File: src/rtl/mult_div_unit.sv
// Iterative signed 32x32 multiply / divide unit producing HI/LO (34-edge latency).
// Optional macro DIVZERO_EXC_EN: divide-by-zero short-circuits with a DivZero pulse.
module mult_div_unit (
    input  logic        clk,
    input  logic        reset,
    input  logic        Start,
    input  logic        Op,
    input  logic [31:0] A,
    input  logic [31:0] B,
    output logic        Busy,
    output logic        Done,
    output logic        DivZero,
    output logic [31:0] HI,
    output logic [31:0] LO
);

    typedef enum logic [1:0] {IDLE, MULT, DIV, FIX} state_t;

    state_t      state, state_next;
    logic        op_q;
    logic        neg_a, neg_b;
    logic [31:0] opnd;
    logic [63:0] prod;
    logic [31:0] rem, quo;
    logic [4:0]  count;
    logic        done_q;
    logic [31:0] hi_q, lo_q;

    logic [31:0] mag_a, mag_b;
    logic [32:0] mult_sum;
    logic [32:0] div_shift;
    logic [31:0] div_diff;
    logic        div_ge;
    logic [63:0] prod_signed;

    assign mag_a = A[31] ? (32'd0 - A) : A;
    assign mag_b = B[31] ? (32'd0 - B) : B;

    // One shift-add step: the multiplier occupies prod's low half and drains out as the product grows in.
    assign mult_sum    = {1'b0, prod[63:32]} + (prod[0] ? {1'b0, opnd} : 33'd0);
    assign div_shift   = {rem, quo[31]};
    assign div_ge      = (div_shift >= {1'b0, opnd});
    assign div_diff    = div_shift[31:0] - opnd;
    assign prod_signed = (neg_a ^ neg_b) ? (64'd0 - prod) : prod;

    always_comb begin
        state_next = state;
        case (state)
            IDLE: begin
                if (Start) begin
                    state_next = Op ? DIV : MULT;
`ifdef DIVZERO_EXC_EN
                    if (Op && (B == 32'd0))
                        state_next = FIX;
`endif
                end
            end
            MULT, DIV: begin
                if (count == 5'd31)
                    state_next = FIX;
            end
            FIX:     state_next = IDLE;
            default: state_next = IDLE;
        endcase
    end

    always_ff @(posedge clk or negedge reset) begin
        if (!reset)
            state <= IDLE;
        else
            state <= state_next;
    end

`ifdef DIVZERO_EXC_EN
    logic dz_q;
    logic div_zero_q;

    always_ff @(posedge clk or negedge reset) begin
        if (!reset) begin
            dz_q       <= 1'b0;
            div_zero_q <= 1'b0;
        end else begin
            div_zero_q <= (state == FIX) && dz_q;
            if (state == IDLE && Start)
                dz_q <= Op && (B == 32'd0);
        end
    end

    assign DivZero = div_zero_q;
`else
    logic dz_q;
    assign dz_q    = 1'b0;
    assign DivZero = 1'b0;
`endif

    always_ff @(posedge clk or negedge reset) begin
        if (!reset) begin
            op_q   <= 1'b0;
            neg_a  <= 1'b0;
            neg_b  <= 1'b0;
            opnd   <= 32'd0;
            prod   <= 64'd0;
            rem    <= 32'd0;
            quo    <= 32'd0;
            count  <= 5'd0;
            done_q <= 1'b0;
            hi_q   <= 32'd0;
            lo_q   <= 32'd0;
        end else begin
            done_q <= 1'b0;
            case (state)
                IDLE: begin
                    if (Start) begin
                        op_q  <= Op;
                        neg_a <= A[31];
                        neg_b <= B[31];
                        opnd  <= Op ? mag_b : mag_a;
                        prod  <= {32'd0, mag_b};
                        rem   <= 32'd0;
                        quo   <= mag_a;
                        count <= 5'd0;
                    end
                end
                MULT: begin
                    prod  <= {mult_sum, prod[31:1]};
                    count <= count + 5'd1;
                end
                DIV: begin
                    rem   <= div_ge ? div_diff : div_shift[31:0];
                    quo   <= {quo[30:0], div_ge};
                    count <= count + 5'd1;
                end
                FIX: begin
                    done_q <= 1'b1;
                    // Remainder follows the dividend's sign; quotient sign is the XOR of operand signs.
                    if (!dz_q) begin
                        if (op_q) begin
                            lo_q <= (neg_a ^ neg_b) ? (32'd0 - quo) : quo;
                            hi_q <= neg_a ? (32'd0 - rem) : rem;
                        end else begin
                            {hi_q, lo_q} <= prod_signed;
                        end
                    end
                end
                default: ;
            endcase
        end
    end

    assign Busy = (state != IDLE);
    assign Done = done_q;
    assign HI   = hi_q;
    assign LO   = lo_q;

endmodule

File: config.mk
export PLATFORM = ihp-sg13g2
export DESIGN_NAME = mult_div_unit
export DESIGN_NICKNAME = d
export VERILOG_FILES = /design/src/rtl/mult_div_unit.sv
export SDC_FILE = /design/constraint.sdc
export NUM_CORES = 1
export LEC_CHECK = 0
export ABC_AREA = 1
export BUFFER_PORTS_ARGS = -buffer_cell sg13g2_buf_2
export CORE_UTILIZATION = 45
export CTS_BUF_LIST = sg13g2_buf_16
export DETAILED_ROUTE_END_ITERATION = 10
export GPL_TIMING_DRIVEN = 0
export MAX_ROUTING_LAYER = Metal4
export PLACE_DENSITY = 0.7
export SLEW_MARGIN = 10
export SYNTH_ARGS = -nofsm -noshare
export SYNTH_HDL_FRONTEND = slang
export SYNTH_SLANG_ARGS = --single-unit
File: constraint.sdc
create_clock -name clk -period 6.1 [get_ports clk]
set_clock_uncertainty 0.1 [all_clocks]
set_input_delay 0 -clock clk [delete_from_list [all_inputs] [get_ports clk]]
set_output_delay 0 -clock clk [all_outputs]
set_load 0.02 [all_outputs]
Yosys cells after proc, flatten, opt, wreduce, memory -nomap -nowiden
Cells that the tools add are included.
{"block": "classes", "add_sub_neg": 8, "order_cmp": 1, "n_eq_ne": 6, "n_mux": 23, "n_bitwise": 1, "n_reduce_logical": 11}
{"cell": "2-to-1 mux 32 bit", "n": 11}
{"cell": "2-to-1 mux 64 bit", "n": 2}
{"cell": "case mux 32 bit (2 select lines)", "n": 2}
{"cell": "case mux 64 bit (2 select lines)", "n": 1}
{"cell": "subtractor 1 x 32 -> 32 bit (first input constant)", "n": 4}
{"cell": "subtractor 1 x 64 -> 64 bit (first input constant)", "n": 1}
{"cell": "adder 32 x 32 -> 33 bit", "n": 1}
{"cell": ">= comparator 33 x 32 -> 1 bit", "n": 1}
{"cell": "subtractor 32 bit", "n": 1}
{"cell": "case mux 5 bit (2 select lines)", "n": 1}
{"cell": "AND reduction 2 bit", "n": 5}
{"cell": "nonzero test 2 bit", "n": 4}
{"cell": "2-to-1 mux 2 bit", "n": 3}
{"cell": "case mux 2 bit (3 select lines)", "n": 1}
{"cell": "adder 5 x 1 -> 5 bit (second input constant)", "n": 1}
{"cell": "equality test 5 bit (second input constant)", "n": 1}
{"cell": "2-to-1 mux 5 bit", "n": 1}
{"cell": "equality test 2 bit (second input constant)", "n": 2}
{"cell": "equality test 2 x 1 -> 1 bit (second input constant)", "n": 1}
{"cell": "logical NOT 2 bit", "n": 1}
{"cell": "!= test 2 x 1 -> 1 bit (second input constant)", "n": 1}
{"cell": "!= test 2 bit (second input constant)", "n": 1}
{"cell": "OR reduction 2 bit", "n": 1}
{"cell": "2-to-1 mux 1 bit", "n": 1}
{"cell": "bitwise XOR 1 bit", "n": 1}
{"block": "word_totals", "register_bits": 235, "out_inout_bits": 67}

Longest topological paths before layout
Gate-level depths: netlist of the first run.
{"block": "depth", "word_depth": 4, "mapped_depth": 37, "ltp_nobuf": 36}

Least setup slack after synthesis of the first run
OpenSTA, ideal clock, no wires.
{"block": "synth_timing", "path_type": "register to register", "from": "reg prod[1]", "to": "reg hi_q[28] (netlist: HI[28])", "setup_ns": 0.122, "arrival_time_ns": 2.965, "required_time_ns": 5.878, "setup_slack_ns": 2.914, "stages_incl_launch_ff": 32, "n_path_buf": 2, "synth_period_minus_slack_ns": 3.186, "cell_sequence": "dfrbpq_1 -> buf_8 -> nor2_2 -> nand3_1 -> nor2_2 -> nand2_2 -> nor2_2 -> nand2_2 -> nor3_2 -> nand2_2 -> nor2_2 -> nand3_1 -> nor2_2 -> nand2_2 -> nor3_2 -> nand4_1 -> nor3_2 -> nand3_1 -> nor3_2 -> nand3b_1 -> buf_4 -> nor2_2 -> nor2_2 -> a21oi_2 -> nand3_1 -> nor2_2 -> nand2b_2 -> nor2_2 -> nand2_2 -> nand2_2 -> nand3_1 -> a21oi_2"}
{"block": "synth_via", "elab_chain_len": 3}
{"item": "from (decl)", "line": "23", "rtl": "logic [63:0] prod;"}
{"item": "from (signal assigned)", "line": "118", "rtl": "prod <= {32'd0, mag_b};"}
{"item": "from (signal assigned)", "line": "125", "rtl": "prod <= {mult_sum, prod[31:1]};"}
{"item": "subtractor 1 x 64 -> 64 bit", "line": "44", "rtl": "assign prod_signed = (neg_a ^ neg_b) ? (64'd0 - prod) : prod;"}
{"item": "2-to-1 mux 64 bit", "line": "44"}
{"item": "2-to-1 mux 32 bit", "line": "137", "rtl": "if (op_q) begin"}
{"item": "to (signal assigned)", "line": "139", "rtl": "hi_q <= neg_a ? (32'd0 - rem) : rem;"}
{"item": "to (signal assigned)", "line": "141", "rtl": "{hi_q, lo_q} <= prod_signed;"}
{"item": "to (decl)", "line": "27", "rtl": "logic [31:0] hi_q, lo_q;"}
No other way between the ends.
A chain may end at the register's enable or synchronous reset.

Final worst setup path of the first run
{"block": "layout_timing", "from": "in B[0]", "to": "reg opnd[31]"}
{"block": "layout_via", "elab_chain_len": 3}
{"item": "from (decl)", "line": "9", "rtl": "input logic [31:0] B,"}
{"item": "subtractor 1 x 32 -> 32 bit", "line": "37", "rtl": "assign mag_b = B[31] ? (32'd0 - B) : B;"}
{"item": "2-to-1 mux 32 bit", "line": "37"}
{"item": "2-to-1 mux 32 bit", "line": "117", "rtl": "opnd <= Op ? mag_b : mag_a;"}
{"item": "to (signal assigned)", "line": "117"}
{"item": "to (decl)", "line": "22", "rtl": "logic [31:0] opnd;"}
No other way between the ends.

==> results_dict.tcl, run 1 <==
set metrics [dict create \
    drt_iter0_markers 1606 \
    drtPass1Iterations 5 \
    ios 135 \
    startpoint "B[0]" \
    ctsHoldBuffers 77 \
    synth-compound-area-share_pct 20.75 \
    rsz0062_at_grt "no" \
    ys_warn_count 1 \
    relSlewSlack_pct 82.76 \
    fp-row-count 69 \
    finalPower_mw 9.736 \
    clk_pin_slew_ps 30 \
    worstRegToRegCells 31 \
    finalNetCount 2931 \
    core_um2 68610 \
    cts_buffers 39 \
    crit_slowest_cell "dlygate4sd3_1" \
    final_util_pct 53.44 \
    dpl_worst_slack_ps 1972 \
    grt_use_total_pct 18.85 \
    hold_viol_final 0 \
    slew_viol_final 0 \
    cts_root_buf "buf_16" \
    dpl.hpwl_mm 76.12 \
    grt_pass1_vias 18270 \
    fanout_violations 0 \
    outcome "completed" \
    overflow 0 \
    max_freq_ghz 0.2238 \
    clock_sinks 235 \
    max_stage_delay_ps 470 \
    syn_to_final_growth_pct 17.28 \
    dpl-instance-area_um2 33500 \
    vias_per_cell 6.650 \
    power.density_nw_per_um2 265.6 \
    fin_cells 2864 \
    port_buffers 130 \
    crit_end "opnd[31]$_DFFE_PN0P_" \
    fillerInstances 3974 \
    syn-cell-area_um2 31260 \
    dr_wl_metal4_mm 9.531 \
    gp_congestion 0.6688 \
    cts_tree "done" \
    syn_nets 2537 \
    cts-htree-levels 3 \
    synth-main-ff-cell "dfrbpq_1" \
    placed_cells 2745 \
    dieWidth_um 298.6 \
    synth-seq-area-share_pct 36.84 \
    crit_top_cell "nor2_1" \
    synth.area.mux_share_pct 0.5806 \
    finalSetupViolCount 0 \
    reg2reg_to "HI[31]$_DFFE_PN0P_" \
    p_leak_nw 2216 \
    diodes 0 \
    die_area_um2 89140 \
    start_util_pct 45.56 \
    clk_latency_ps 260 \
    cp_max_fo 4 \
    drcViolationCount 0 \
    r2r_slack_ps 1750 \
    wl_per_cell_um 33.16 \
    timing.rr.start "prod[1]$_DFFE_PN0P_" \
    synthSimpleGateAreaFrac_pct 24.48 \
    postSynthAreaPerCell_um2 12.66 \
    synthDistinctLibCells 37 \
    min_period_ps 4468 \
    antenna_found_initial 0 \
    vdd_drop_max_uv 8679 \
    die_height_um 298.6 \
    ant_nets 0 \
    path_class "in2reg" \
    final.period_utilization_pct 73.24 \
    finalInstanceArea_um2 36660 \
    post_cts_resized 0 \
    yosys.area_share.xor_xnor_pct 4.737 \
    critPathRequiredTime_ps 6120 \
    clockBufferDepth 3 \
    grt_pass1_wl_mm 137.8 \
    max_cap_viol_count 0 \
    min_path_type "in2reg" \
    synth_cells 2469 \
    drive_above_1_share_pct 9.637 \
    tightest_slew_ps 432.2 \
    wl_metal2_mm 40.83 \
    synth_seq_cells 235 \
    startpoint_type "primary input" \
    holdWs_ps 85.37 \
    endpoint_kind "flip-flop" \
    topRoutingLayerUsed "Metal4" \
    finalWorstSetupSlack_ps 1632 \
    crit_arrival_ps 4490 \
    grt_max_degree 9 \
    metal3_length_mm 44.61 \
    vias 19050 \
    cts_setup_buffers 0 \
    synth_comb_area_leader "simple AND/OR/NAND/NOR gates" \
    drt-total-wl_mm 94.98 \
    fin_tns_setup_ps 0 \
    n_tap_cell 0 \
]
==> kinds of logic after synthesis <==
| logic type | Yosys count |
|---|---|
| AND/OR/NAND/NOR | 933 |
| other | 1 |
| AO/OA/AOI/OAI | 678 |
| XOR/XNOR | 102 |
| buffers and inverters | 510 |
| flip-flops | 235 |
| multiplexers | 10 |
==> cell usage after synthesis (all sizes together) (10+ instances only) <==
cell type	instances	share of area, %
nand2	380	9.0
inv	311	5.5
o21ai	301	8.7
nor2	243	5.8
dfrbpq	235	37
a21oi	213	6.2
buf	198	7.0
a22oi	148	5.1
nand3	125	3.6
xnor2	74	3.4
nor3	53	1.7
nand2b	46	1.4
nand3b	32	1.3
xor2	28	1.3
nor2b	27	0.78
a21o	15	0.61
mux2	10	0.58
==> cell usage in the layout (no fill, tap or decap) <==
cell / n
and3_1: 5
nor2b_1: 27
a21o_1: 15
nand3b_1: 32
or3_1: 1
o21ai_1: 301
nand2b_1: 45
buf_2: 132
xor2_1: 28
buf_1: 293
a22oi_1: 148
buf_8: 33
a21oi_1: 211
dlygate4sd3_1: 77
nand2_1: 367
dfrbpq_1: 235
inv_1: 297
nand4_1: 8
a21oi_2: 2
inv_2: 10
nor4_1: 2
nand2_2: 13
nor2_2: 16
mux2_1: 10
dlygate4sd2_1: 1
buf_4: 13
nor3_1: 46
xnor2_1: 74
tielo: 1
nor3_2: 7
buf_16: 45
a221oi_1: 1
nand2b_2: 1
nand3_1: 125
and2_1: 8
nor2_1: 227
or2_1: 3
inv_4: 4
==> final cells by class <==
| class | instances | area [um^2] | area share (%) |
|---|---|---|---|
| plain buffers | 199 | 2203 | 6.008 |
| clock buffers | 42 | 1905 | 5.197 |
| inverters | 311 | 1733 | 4.727 |
| multi-input cells | 1723 | 15800 | 43.11 |
| flip-flops and latches | 235 | 11510 | 31.40 |
| tie cells | 1 | 7.258 | 0.01980 |
| repair buffers | 353 | 3496 | 9.537 |
==> registers in the layout (all words and copies together), names as in the netlist <==
name   count
LO        32
HI        32
neg_a      1
quo       32
opnd      32
rem       32
count      5
Done       1
op_q       1
state      2
prod      64
neg_b      1
==> how the worst min path moves through the flow <==
stage | from | end | cells past startpoint
after detailed placement | Done$_DFF_PN0_ | Done | 1
after global placement | Done$_DFF_PN0_ | Done | 1
after CTS | B[31] | prod[4]$_DFFE_PN0P_ | 5
after global routing | B[31] | prod[8]$_DFFE_PN0P_ | 5
after floorplan | reset | Done$_DFF_PN0_ | 0
final | B[31] | prod[3]$_DFFE_PN0P_ | 5
==> critical path: cells and delay by family <==
kind                   cells  cell delay [ps]
and+or+nand+nor           26             2830
buffers and inverters     11             1550
AOI/OAI and AO/OA          1              140
==> where the power goes <==
part	internal, mW	switching, mW
Clock	1.00	0.514
Combinational	1.73	3.14
Sequential	3.07	0.278
Total	5.80	3.93
==> routing by layer <==
| metal | vias to the layer above | GRT usage (%) |
|---|---|---|
| Metal3 | 1105 | 23.06 |
| Metal2 | 8852 | 30.39 |
| Metal4 | 0 | 1.977 |
| Metal5 | - | - |
| Metal1 | 9090 | - |
Note: power is estimated with default switching activity, not from simulation.
==> run 2: changes to the inputs <==
clock period = 4.2 ns   (was 6.1 ns; I/O delays follow)
==> run 2 against run 1 <==
Net effect: register-to-register slack got worse by 1600 ps; highest routed layer unchanged; non-clock buffer count grew 48; clock power is 45% higher; critical path depth fell by 6; largest cell class unchanged; first-iteration DRC count rose by 0.62%.
==> results_dict.tcl, run 2 (same netlist as run 1, synthesis figures left out) <==
set metrics [dict create \
    outcome "completed" \
    top_register "prod" \
    max_freq_ghz 0.2453 \
    die_height_um 298.6 \
    clock_sinks 235 \
    die_area_um2 89140 \
    endpoint_kind "flip-flop" \
    p_leak_nw 2194 \
    critPathRequiredTime_ps 4240 \
    fin_cells 2912 \
    tightest_slew_ps 437.6 \
    min_period_ps 4077 \
    drt-total-wl_mm 95.85 \
    largest_reg_flops 64 \
    dpl.hpwl_mm 76.12 \
    final_common_cell "nand2_1" \
    relSlewSlack_pct 82.55 \
    cp_max_fo 5 \
    fin_tns_setup_ps 0 \
    grt_max_degree 9 \
    clk_latency_ps 260 \
    diodes 0 \
    path_class "reg2reg" \
    start_util_pct 45.56 \
    min_path_cells 6 \
    n_tap_cell 0 \
    gp_congestion 0.6688 \
    syn_to_final_growth_pct 18.71 \
    slew_viol_final 0 \
    drive_above_1_share_pct 10.30 \
    overflow 0 \
    drcViolationCount 0 \
    dieWidth_um 298.6 \
    core_um2 68610 \
    clk_pin_slew_ps 30 \
    crit_arrival_ps 4120 \
    cts-htree-levels 3 \
    dpl_worst_slack_ps 71.92 \
    final.period_utilization_pct 97.06 \
    max_stage_delay_ps 200 \
    crit_slowest_cell "nor3_2" \
    finalNetCount 2979 \
    drtPass1Iterations 5 \
    vdd_drop_max_uv 13700 \
    startpoint_type "flip-flop" \
    vias_per_cell 6.649 \
    placed_cells 2745 \
    antenna_found_initial 0 \
    final_cell_mix "nand2_1, buf_1, o21ai_1" \
    fp-row-count 69 \
    hold_viol_final 0 \
    finalSetupViolCount 0 \
    finalWorstSetupSlack_ps 123.3 \
    grt_pass1_wl_mm 138.0 \
    max_cap_viol_count 0 \
    vias 19360 \
    port_buffers 130 \
    fanout_violations 0 \
    power.density_nw_per_um2 383.3 \
    grt_use_total_pct 18.87 \
    cts_root_buf "buf_16" \
    cts_buffers 39 \
    worstRegToRegCells 32 \
    fillerInstances 3944 \
    min_path_type "in2reg" \
    wl_per_cell_um 32.91 \
    ios 135 \
    ant_nets 0 \
    drt_iter0_markers 1616 \
    grt_pass1_vias 18310 \
    clockBufferDepth 3 \
    finalPower_mw 14.22 \
    cts_tree "done" \
]
## run 2: layer usage
metal / GRT usage [%] / part of all wire, % / wire length (um) / vias up
Metal2: 30.44 / 43 / 41320 / 9045
Metal1: - / - / - / 9179
Metal4: 1.977 / 10 / 9699 / 0
Metal5: - / 0 / 0 / -
Metal3: 23.09 / 47 / 44830 / 1139
## run 2: layout make-up
type	instances	area, um^2	area share [%]
multi-input cells	1723	15870	42.77
flip-flops and latches	235	11510	31.03
repair buffers	401	3876	10.44
plain buffers	199	2205	5.941
clock buffers	42	1905	5.134
inverters	311	1733	4.670
tie cells	1	7.258	0.01956
## run 2: stage by stage
stage	area [um^2]	hold WS, ps	util [%]
floorplan	31260	-2.992	-
global placement	32440	142.3	47.28
detailed placement	33500	143.6	48.83
CTS	36690	3.493	53.48
global route	37110	43.43	54.09
finish	37110	47.16	54.09
## run 2: final timing paths
check	start	end	slack, ps
min	B[0]	opnd[1]$_DFFE_PN0P_	50
max	prod[1]$_DFFE_PN0P_	HI[31]$_DFFE_PN0P_	120
min reg2reg	HI[6]$_DFFE_PN0P_	HI[6]$_DFFE_PN0P_	190
max in group asynchronous	reset	prod[0]$_DFFE_PN0P_	2820
max reg2reg	prod[1]$_DFFE_PN0P_	HI[31]$_DFFE_PN0P_	120
min in group asynchronous	reset	rem[22]$_DFFE_PN0P_	240
## run 2: report_power, final
group / internal (mW) / switching (mW)
registers: 4.45 / 0.405
logic: 2.57 / 4.60
clock network: 1.46 / 0.746
total: 8.47 / 5.75
## run 2: what timing repair did
action	4_1_cts	5_1_grt
pin swaps	1	29
setup buffers	2	45
resized for setup	0	24
endpoints found under the setup margin	1	47
endpoints found under the hold margin	99	0
gates cloned	0	0
hold buffers	78	0
## run 2: critical path: cells and delay by family (launching register included)
kind | cells | cell delay, ps
AOI/OAI and AO/OA | 1 | 70
DFF | 1 | 180
buffers and inverters | 5 | 470
and+or+nand+nor | 26 | 3150
